===== config.mk =====
export PLATFORM = asap7
export DESIGN_NAME = clock_reset_sequencer_flat
export DESIGN_NICKNAME = d
export VERILOG_FILES = /design/src/rtl/clock_reset_sequencer_pkg.sv /design/src/rtl/clock_reset_sequencer_if.sv /design/src/rtl/clock_reset_sequencer_lock_sync.sv /design/src/rtl/clock_reset_sequencer.sv /design/src/flat_wrapper.sv
export SDC_FILE = /design/constraint.sdc
export NUM_CORES = 1
export LEC_CHECK = 0
export BUFFER_PORTS_ARGS = -buffer_cell BUFx2_ASAP7_75t_R
export CAP_MARGIN = 20
export CORE_MARGIN = 1
export CORE_UTILIZATION = 45
export CORNER = BC
export CTS_CLUSTER_DIAMETER = 5
export DETAILED_ROUTE_END_ITERATION = 10
export GPL_ROUTABILITY_DRIVEN = 0
export PLACE_DENSITY_LB_ADDON = 0.08
export SLEW_MARGIN = 20
export SYNTH_ARGS = -nofsm -noshare
export SYNTH_HDL_FRONTEND = slang
export SYNTH_HIERARCHICAL = 1
export SYNTH_MINIMUM_KEEP_SIZE = 0
export SYNTH_SLANG_ARGS = --single-unit

===== constraint.sdc =====
# times in ps, capacitances in fF
create_clock -name clk -period 400 [get_ports clk]
set_input_delay 60 -clock clk [delete_from_list [all_inputs] [get_ports clk]]
set_output_delay 60 -clock clk [all_outputs]
set_load 0.5 [all_outputs]

===== src/rtl/clock_reset_sequencer_pkg.sv =====
// -----------------------------------------------------------------------------
// display_clock_pkg
// Shared types and constants for the clock/reset sequencer slice.
//   seq_state_t  : sequencer FSM state encoding
//   STATUS_CNT_W : width of the saturating status counters
// Build option: CLOCK_RESET_SEQ_STATUS_EN (used by the top, not here).
// -----------------------------------------------------------------------------
package display_clock_pkg;

  typedef enum logic [1:0] {
    SEQ_RESET_MMCM = 2'd0,
    SEQ_WAIT_LOCK  = 2'd1,
    SEQ_RELEASE    = 2'd2,
    SEQ_RUN        = 2'd3
  } seq_state_t;

  localparam int STATUS_CNT_W = 8;

endpackage


===== src/rtl/clock_reset_sequencer_if.sv =====
// -----------------------------------------------------------------------------
// clock_reset_sequencer_if
// Groups the sequencer's lock inputs and reset/status outputs.
//   locked_async : MMCM lock flags, asynchronous to the sequencer clock
//   mmcm_rst     : active-high reset to all MMCMs
//   chan_rstn    : per-domain active-low resets
//   all_ready    : high while every domain is out of reset and locked
//   retry_count  : saturating lock-timeout count
//   loss_count   : saturating lock-loss-in-service count
// Modports: master = the sequencer, slave = the clocking fabric / consumer.
// -----------------------------------------------------------------------------
interface clock_reset_sequencer_if
  import display_clock_pkg::*;
#(
  parameter int NUM_CHANNELS = 2
) ();

  logic [NUM_CHANNELS-1:0] locked_async;
  logic                    mmcm_rst;
  logic [NUM_CHANNELS-1:0] chan_rstn;
  logic                    all_ready;
  logic [STATUS_CNT_W-1:0] retry_count;
  logic [STATUS_CNT_W-1:0] loss_count;

  modport master (
    input  locked_async,
    output mmcm_rst,
    output chan_rstn,
    output all_ready,
    output retry_count,
    output loss_count
  );

  modport slave (
    output locked_async,
    input  mmcm_rst,
    input  chan_rstn,
    input  all_ready,
    input  retry_count,
    input  loss_count
  );

endinterface


===== src/rtl/clock_reset_sequencer_lock_sync.sv =====
// -----------------------------------------------------------------------------
// lock_sync
// Multi-flop synchroniser bringing asynchronous lock flags into clk.
//   clk  : destination clock
//   rstn : synchronous active-low reset, clears every stage
//   d    : asynchronous input bits
//   q    : synchronised output bits (STAGES cycles of latency)
// -----------------------------------------------------------------------------
module lock_sync #(
  parameter int WIDTH  = 1,
  parameter int STAGES = 2
) (
  input  logic             clk,
  input  logic             rstn,
  input  logic [WIDTH-1:0] d,
  output logic [WIDTH-1:0] q
);

  logic [WIDTH-1:0] sync_q [STAGES];
  logic [WIDTH-1:0] sync_d [STAGES];

  always_comb begin
    sync_d[0] = d;
    for (int i = 1; i < STAGES; i++) begin
      sync_d[i] = sync_q[i-1];
    end
  end

  always_ff @(posedge clk) begin
    if (!rstn) begin
      for (int i = 0; i < STAGES; i++) begin
        sync_q[i] <= '0;
      end
    end else begin
      for (int i = 0; i < STAGES; i++) begin
        sync_q[i] <= sync_d[i];
      end
    end
  end

  assign q = sync_q[STAGES-1];

endmodule


===== src/rtl/clock_reset_sequencer.sv =====
// -----------------------------------------------------------------------------
// clock_reset_sequencer
// Brings up a set of MMCMs and their downstream reset domains:
//   pulse mmcm_rst, wait for every lock, release domain resets one at a time
//   with a fixed gap, then report ready. Losing any lock while releasing or
//   running drops every domain back into reset and restarts the sequence.
// Ports:
//   clk  : single clock, all logic on posedge
//   rstn : synchronous active-low reset
//   bus  : clock_reset_sequencer_if.master (locked_async in; mmcm_rst,
//          chan_rstn, all_ready, retry_count, loss_count out)
// Build option: CLOCK_RESET_SEQ_STATUS_EN enables retry_count/loss_count;
//   without it both read as constant 0 and no counter flops exist.
// -----------------------------------------------------------------------------
module clock_reset_sequencer
  import display_clock_pkg::*;
#(
  parameter int NUM_CHANNELS    = 2,
  parameter int SYNC_STAGES     = 2,
  parameter int MMCM_RST_CYCLES = 16,
  parameter int LOCK_TIMEOUT    = 100000,
  parameter int RELEASE_GAP     = 8
) (
  input  logic                    clk,
  input  logic                    rstn,
  clock_reset_sequencer_if.master bus
);

  localparam logic [1:0] ST_RESET_MMCM = SEQ_RESET_MMCM;
  localparam logic [1:0] ST_WAIT_LOCK  = SEQ_WAIT_LOCK;
  localparam logic [1:0] ST_RELEASE    = SEQ_RELEASE;
  localparam logic [1:0] ST_RUN        = SEQ_RUN;

  // One timer serves all three timed phases, so size it for the longest.
  localparam int TMR_MAX0 = (MMCM_RST_CYCLES > LOCK_TIMEOUT) ? MMCM_RST_CYCLES : LOCK_TIMEOUT;
  localparam int TMR_MAX  = (TMR_MAX0 > RELEASE_GAP) ? TMR_MAX0 : RELEASE_GAP;
  localparam int TMR_W    = $clog2(TMR_MAX + 1);
  // idx counts 0..NUM_CHANNELS inclusive (NUM_CHANNELS = all released).
  localparam int IDX_W    = $clog2(NUM_CHANNELS + 1);

  logic [NUM_CHANNELS-1:0] lock_s;
  logic                    all_lock;
  logic                    timeout_hit;

  logic [1:0]              state_q, state_d;
  logic [TMR_W-1:0]        timer_q, timer_d;
  logic [IDX_W-1:0]        idx_q, idx_d;
  logic [NUM_CHANNELS-1:0] chan_rstn_q, chan_rstn_d;
  logic                    mmcm_rst_q, mmcm_rst_d;
  logic                    all_ready_q, all_ready_d;

  // Lock synchronisation stage
  lock_sync #(
    .WIDTH  (NUM_CHANNELS),
    .STAGES (SYNC_STAGES)
  ) u_lock_sync (
    .clk  (clk),
    .rstn (rstn),
    .d    (bus.locked_async),
    .q    (lock_s)
  );

  assign all_lock    = &lock_s;
  assign timeout_hit = (timer_q == TMR_W'(LOCK_TIMEOUT - 1));

  // Sequencer next-state stage
  always_comb begin
    state_d     = state_q;
    timer_d     = timer_q;
    idx_d       = idx_q;
    chan_rstn_d = chan_rstn_q;

    case (state_q)
      ST_RESET_MMCM: begin
        chan_rstn_d = '0;
        idx_d       = '0;
        if (timer_q == TMR_W'(MMCM_RST_CYCLES - 1)) begin
          state_d = ST_WAIT_LOCK;
          timer_d = '0;
        end else begin
          timer_d = timer_q + 1'b1;
        end
      end

      ST_WAIT_LOCK: begin
        // Lock is tested before the timeout so a coincident lock wins.
        if (all_lock) begin
          state_d     = ST_RELEASE;
          timer_d     = '0;
          chan_rstn_d = NUM_CHANNELS'(1);
          idx_d       = IDX_W'(1);
        end else if (timeout_hit) begin
          state_d = ST_RESET_MMCM;
          timer_d = '0;
        end else begin
          timer_d = timer_q + 1'b1;
        end
      end

      ST_RELEASE: begin
        if (!all_lock) begin
          state_d     = ST_RESET_MMCM;
          timer_d     = '0;
          idx_d       = '0;
          chan_rstn_d = '0;
        end else if (idx_q == IDX_W'(NUM_CHANNELS)) begin
          // Only reachable with a single channel: ready one cycle later.
          state_d = ST_RUN;
        end else if (timer_q == TMR_W'(RELEASE_GAP - 1)) begin
          for (int i = 0; i < NUM_CHANNELS; i++) begin
            if (idx_q == IDX_W'(i)) begin
              chan_rstn_d[i] = 1'b1;
            end
          end
          idx_d   = idx_q + 1'b1;
          timer_d = '0;
          // The last domain and all_ready come out together.
          if (idx_q == IDX_W'(NUM_CHANNELS - 1)) begin
            state_d = ST_RUN;
          end
        end else begin
          timer_d = timer_q + 1'b1;
        end
      end

      ST_RUN: begin
        if (!all_lock) begin
          state_d     = ST_RESET_MMCM;
          timer_d     = '0;
          idx_d       = '0;
          chan_rstn_d = '0;
        end
      end

      default: begin
        state_d     = ST_RESET_MMCM;
        timer_d     = '0;
        idx_d       = '0;
        chan_rstn_d = '0;
      end
    endcase

    // Outputs registered from the next state so they align with state_q.
    mmcm_rst_d  = (state_d == ST_RESET_MMCM);
    all_ready_d = (state_d == ST_RUN);
  end

  // Sequencer state register stage
  always_ff @(posedge clk) begin
    if (!rstn) begin
      state_q     <= ST_RESET_MMCM;
      timer_q     <= '0;
      idx_q       <= '0;
      chan_rstn_q <= '0;
      mmcm_rst_q  <= 1'b1;
      all_ready_q <= 1'b0;
    end else begin
      state_q     <= state_d;
      timer_q     <= timer_d;
      idx_q       <= idx_d;
      chan_rstn_q <= chan_rstn_d;
      mmcm_rst_q  <= mmcm_rst_d;
      all_ready_q <= all_ready_d;
    end
  end

  assign bus.mmcm_rst  = mmcm_rst_q;
  assign bus.chan_rstn = chan_rstn_q;
  assign bus.all_ready = all_ready_q;

`ifdef CLOCK_RESET_SEQ_STATUS_EN
  function automatic logic [STATUS_CNT_W-1:0] sat_inc(input logic [STATUS_CNT_W-1:0] v);
    return (v == '1) ? v : v + 1'b1;
  endfunction

  logic                    retry_inc, loss_inc;
  logic [STATUS_CNT_W-1:0] retry_count_q, retry_count_d;
  logic [STATUS_CNT_W-1:0] loss_count_q, loss_count_d;

  assign retry_inc = (state_q == ST_WAIT_LOCK) && !all_lock && timeout_hit;
  assign loss_inc  = ((state_q == ST_RELEASE) || (state_q == ST_RUN)) && !all_lock;

  // Status counter stage
  always_comb begin
    retry_count_d = retry_inc ? sat_inc(retry_count_q) : retry_count_q;
    loss_count_d  = loss_inc  ? sat_inc(loss_count_q)  : loss_count_q;
  end

  always_ff @(posedge clk) begin
    if (!rstn) begin
      retry_count_q <= '0;
      loss_count_q  <= '0;
    end else begin
      retry_count_q <= retry_count_d;
      loss_count_q  <= loss_count_d;
    end
  end

  assign bus.retry_count = retry_count_q;
  assign bus.loss_count  = loss_count_q;
`else
  assign bus.retry_count = '0;
  assign bus.loss_count  = '0;
`endif

endmodule


===== src/flat_wrapper.sv =====
// flat-port wrapper written by rule: the top's interface ports become plain ports
module clock_reset_sequencer_flat import display_clock_pkg::*;
#(
  parameter int NUM_CHANNELS    = 2,
  parameter int SYNC_STAGES     = 2,
  parameter int MMCM_RST_CYCLES = 16,
  parameter int LOCK_TIMEOUT    = 100000,
  parameter int RELEASE_GAP     = 8
)
  (clk, rstn, bus_locked_async, bus_mmcm_rst, bus_chan_rstn, bus_all_ready, bus_retry_count, bus_loss_count);
  clock_reset_sequencer_if #(.NUM_CHANNELS(NUM_CHANNELS)) bus_i ();
  input  logic clk;
  input  logic rstn;
  input wire logic [$bits(bus_i.locked_async)-1:0] bus_locked_async;
  output wire logic [$bits(bus_i.mmcm_rst)-1:0] bus_mmcm_rst;
  output wire logic [$bits(bus_i.chan_rstn)-1:0] bus_chan_rstn;
  output wire logic [$bits(bus_i.all_ready)-1:0] bus_all_ready;
  output wire logic [$bits(bus_i.retry_count)-1:0] bus_retry_count;
  output wire logic [$bits(bus_i.loss_count)-1:0] bus_loss_count;
  assign bus_i.locked_async = bus_locked_async;
  assign bus_mmcm_rst = bus_i.mmcm_rst;
  assign bus_chan_rstn = bus_i.chan_rstn;
  assign bus_all_ready = bus_i.all_ready;
  assign bus_retry_count = bus_i.retry_count;
  assign bus_loss_count = bus_i.loss_count;
  clock_reset_sequencer #(.NUM_CHANNELS(NUM_CHANNELS), .SYNC_STAGES(SYNC_STAGES), .MMCM_RST_CYCLES(MMCM_RST_CYCLES), .LOCK_TIMEOUT(LOCK_TIMEOUT), .RELEASE_GAP(RELEASE_GAP)) u_core (.clk(clk), .rstn(rstn), .bus(bus_i));
endmodule

Yosys cells after proc, flatten, opt, wreduce, memory -nomap -nowiden
Memory sizes are Yosys's and may differ from the RTL's.
Cells that the tools add are included.
{ "op_classes": {"add_sub_neg": 2, "eq_ne": 15, "muxes": 33, "bitwise_logic": 2, "reduce_logical": 8} }
{ "ops": {"columns": ["operator", "n"], "rows": [
  ["17-bit two-way mux", 7],
  ["17-bit case mux with 4 select lines", 1],
  ["2-bit two-way mux", 18],
  ["2-bit case mux with 4 select lines", 3],
  ["17-bit by 1-bit adder with 17-bit output, second input constant", 1],
  ["17-bit == test, second input constant", 1],
  ["17-bit by 3-bit == test with 1-bit output, second input constant", 1],
  ["17-bit by 4-bit == test with 1-bit output, second input constant", 1],
  ["3-bit inequality test, second input constant", 4],
  ["5-bit AND reduction", 2],
  ["2-bit == test, second input constant", 4],
  ["2-bit zero test", 3],
  ["2-bit by 1-bit == test with 1-bit output, second input constant", 2],
  ["1-bit two-way mux", 4],
  ["2-bit AND reduction", 2],
  ["4-bit AND reduction", 1],
  ["2-bit by 1-bit adder with 2-bit output, second input constant", 1],
  ["2-bit by 1-bit inequality test with 1-bit output, second input constant", 1],
  ["2-bit inequality test, second input constant", 1],
  ["1-bit OR", 2]
]} }
{ "word_totals": {"reg_bits": 25, "mem_bits_rw": 4, "memories": 1} }
{ "mem_list": {"columns": ["memory", "depth", "width", "read_ports", "rd_clocked_by_memory_dff", "wr", "line", "text"], "rows": [
  ["u_core.u_lock_sync.sync_q", 2, 2, 2, 0, 2, "clock_reset_sequencer_lock_sync.sv:19", "logic [WIDTH-1:0] sync_q [STAGES];"]
]} }

Depth between registers and ports, before layout
{ "logic_depth": {"depth_word": 7, "ltp_mapped": 7, "ltp_nobuf": 6} }

Cells and area by module
Netlist, hierarchy kept.
{ "modules_own_cells": {"columns": ["module", "instances", "cells_per_inst", "area_each_um2"], "rows": [
  ["clock_reset_sequencer", 1, 183, 21.768],
  ["lock_sync", 1, 12, 1.691]
]} }

Least setup slack after synthesis
OpenSTA, ideal clock, no wires.
{ "synth_timing": {"path_kind": "register to register", "startpoint": "reg u_core.timer_q[2]", "endpoint": "reg u_core.timer_q[16]", "setup_time_ps": 15.2, "t_arrival_ps": 201.6, "setup_slack_ps": 183.2, "path_stages_with_launch": 7, "n_path_buf": 1, "period_less_slack_ps": 216.8, "cell_sequence": "DFFHQNx1 > OR4x1 > BUFx6f > OR4x2 > OR5x1 > OAI21x1 > AND3x2"} }
{ "synth_via": {"elab_chain_cells": 5} }
{ "synth_lines": {"columns": ["item", "line", "text"], "rows": [
  ["start, declared", "clock_reset_sequencer.sv:46", "logic [TMR_W-1:0] timer_q, timer_d;"],
  ["start signal, assigned", "clock_reset_sequencer.sv:159", "timer_q <= timer_d;"],
  ["17-bit by 1-bit adder with 17-bit output or 17-bit by 3-bit == test with 1-bit output (tied branches)", null, null],
  ["17-bit two-way mux", "clock_reset_sequencer.sv:109", "end else if (timer_q == TMR_W'(RELEASE_GAP - 1)) begin"],
  ["17-bit two-way mux", "clock_reset_sequencer.sv:106", "end else if (idx_q == IDX_W'(NUM_CHANNELS)) begin"],
  ["17-bit two-way mux", "clock_reset_sequencer.sv:101", "if (!all_lock) begin"],
  ["17-bit case mux with 4 select lines (*)", "clock_reset_sequencer.sv:73", "case (state_q)"]
]} }
Mark *: on every way between the ends. The rest lies on a longest branch, timed or not. The select of a mux whose other input is x is not followed.
A chain may end at the register's enable or synchronous reset.

Worst setup path after layout
Ends and elaborated chain as after synthesis.

==> out/results.tsv <==
metric	value	unit
multiInputGateArea	12.01	sq um
drv_cap	0	
fin_crit	228.6	ps
period_share	57.16	%
grt_pass1_wl	630	microns
nNetsFinal	203	
cp_max_fo	8	
cts.path.max_buffers	2	
core_area	50.42	sq um
status	completed	
io_pins	24	
p_switching	0.04551	mW
io_buffers	7	
postRouteAntennaNets	0	
initial_core_util	46.53	%
yosysTopAreaCellShare	36.05	%
design_area	25.08	sq um
cts_tree	built	
clockPowerShare	41.6	%
worstHoldPathType	in -> reg	
cp.arrival	259	ps
dp_hpwl	280.9	microns
cts_resized	0	
p_int	0.1596	mW
setup.worst_path.end_class	flop	
cts.sink_count	29	
htreeDepth	2	
num_rows	26	
diodes	0	
grt_overflow	0	
firstDrtPassIters	3	
yosysWarningCount	34	
finalClockSkew	3.198	ps
setup-violations-final	0	
p_leak	15.40	nW
synthCells	195	
routed_wl	371	microns
yosysSeqAreaShare	36.05	%
crit_chain	OR4x1, OR4x2, OR5x1, OAI21x1, AND3x2	
combPwrFrac	4.1	%
yosys.area.top_type	DFFHQNx1	
synthToLayoutAreaGrowth	6.900	%
path_class	reg -> reg	
vias_per_cell	6.071	
peakVddDrop	0.001801	V
regArea	8.456	sq um
insertion_delay	37	ps
drc	0	
path_clk_slew	21	ps
fmax	4374	MHz
mostFrequentLayoutCells	29 x DFFHQNx1, 24 x INVx1, 16 x TIELOx1, 15 x AND2x2	
drive_above_1_share	31.50	%
setup_tns	0	ps
preCtsSetupSlack	168.7	ps
grt_max_degree	17	
hold_viol	0	
ys_types	27	
crit_path_start_kind	flop	
synth_area_leaders	DFFHQNx1 36%, BUFx2 7.5%, AND2x2 5.6%	
worst_slack	171.4	ps
cts_root_buf	BUFx2	
p_per_area	8179	nW/um^2
final_common_cell	DFFHQNx1	
hold_buffers	0	
cts_setup_buffers	0	
max-slew-margin-rel	75.94	%
rsz0062_at_grt	no	
die_area	85.01	sq um
cp_num_buf_inv	0	
grt_usage	5.647	%
ys_ff_latch	29	
tightest_slew	77.00	ps
synth_area_per_cell	0.1203	sq um
routedWlPerCell	1.472	microns
cts_buffers	5	
swShare	22.19	%
cp.required	430	ps
cp_slowest_cell	OR4x1	
critPathMaxStageDelay	51	ps
seqPwrFrac	54.2	%
first_global_vias	1464	
fillers	285	
dr.first_iter.drc_count	23	
crit_family	simple AND/OR/NAND/NOR gates	
die_h	9.220	microns
num_vias	1530	
maxSlewViolCount	0	
syn_area	23.46	sq um
dieWidth	9.220	microns
postPlaceCellArea	24.25	sq um
-- cells in the mapped netlist, drive strengths merged --
cell type,instances
DFFHQN,29
BUF,25
INV,24
AND2,15
AND3,12
OA21,12
AO21,10
OA211,10
NOR2,9
AOI21,8
NAND2,6
OAI21,6
OR3,5
OR4,5
AND4,4
AND5,4
XNOR2,4
NOR3,2
NAND3,1
OA31,1
OR2,1
OR5,1
TIELO,1
-- routing by layer --
metal  up-vias  wire length [microns]  track usage (%)
M1         637                      -                -
M2         811                    154            11.87
M3          68                    177            11.23
M4          14                     25            2.378
M5           0                     13            1.987
M6           0                      0                0
M7           -                      0                0
-- stage by stage --
step	instances	hold slack, ps	util, %	power [mW]
4_1_cts	252	31.91	49.74	0.2057
2_1_floorplan	210	41.28	-	0.1260
3_3_place_gp	244	41.33	48.09	0.1237
3_5_place_dp	244	41.96	48.09	0.1239
5_1_grt	252	29.62	49.74	0.2097
6_report	252	32.93	49.74	0.2051
-- flip-flops by register name, summed over array words and instances (netlist names) --
name and cells:
u_core/bus.chan_rstn 2, u_core/bus.all_ready 1, u_core/timer_q 17, u_core/idx_q 2
u_core/state_q 2, u_core/u_lock_sync/sync_q 4, u_core/bus.mmcm_rst 1
-- power groups by stage --
stage          combinational, mW  sequential, mW  clock [mW]
2_1_floorplan             0.0106           0.115           0
3_3_place_gp             0.00822           0.116           0
3_5_place_dp             0.00829           0.116           0
4_1_cts                  0.00830           0.111      0.0862
5_1_grt                  0.00908           0.111      0.0893
6_report                 0.00850           0.111      0.0854
-- layout make-up --
type | instances | share of cell area [%]
multi-input combinational | 116 | 47.91
sequential | 29 | 33.72
tap | 52 | 6.047
inverter | 24 | 4.186
clock buffer | 8 | 3.314
tie | 16 | 2.791
timing repair buffer | 7 | 2.035
-- worst paths after layout --
| check | from | endpoint | slack [ps] | depth (start not counted) |
|---|---|---|---|---|
| min reg2reg | u_core/u_lock_sync/sync_q[0][0]$_SDFF_PN0_ | u_core/u_lock_sync/sync_q[0][2]$_SDFF_PN0_ | 42 | 2 |
| max reg2reg | u_core/timer_q[2]$_SDFFE_PN0P_ | u_core/timer_q[16]$_SDFFE_PN0P_ | 171 | 5 |
| min | bus_locked_async[1] | u_core/u_lock_sync/sync_q[0][1]$_SDFF_PN0_ | 33 | 2 |
| max | u_core/timer_q[2]$_SDFFE_PN0P_ | u_core/timer_q[16]$_SDFFE_PN0P_ | 171 | 5 |
-- kinds of logic after synthesis --
logic type                share of synthesized area (%)
AOI/OAI and AO/OA                                 21.81
and+or+nand+nor                                   26.66
DFF                                               36.05
other                                            0.1865
xor gates and xnor gates                          2.735
buffers and inverters                             12.55
Power figures use the tool's default switching activity.
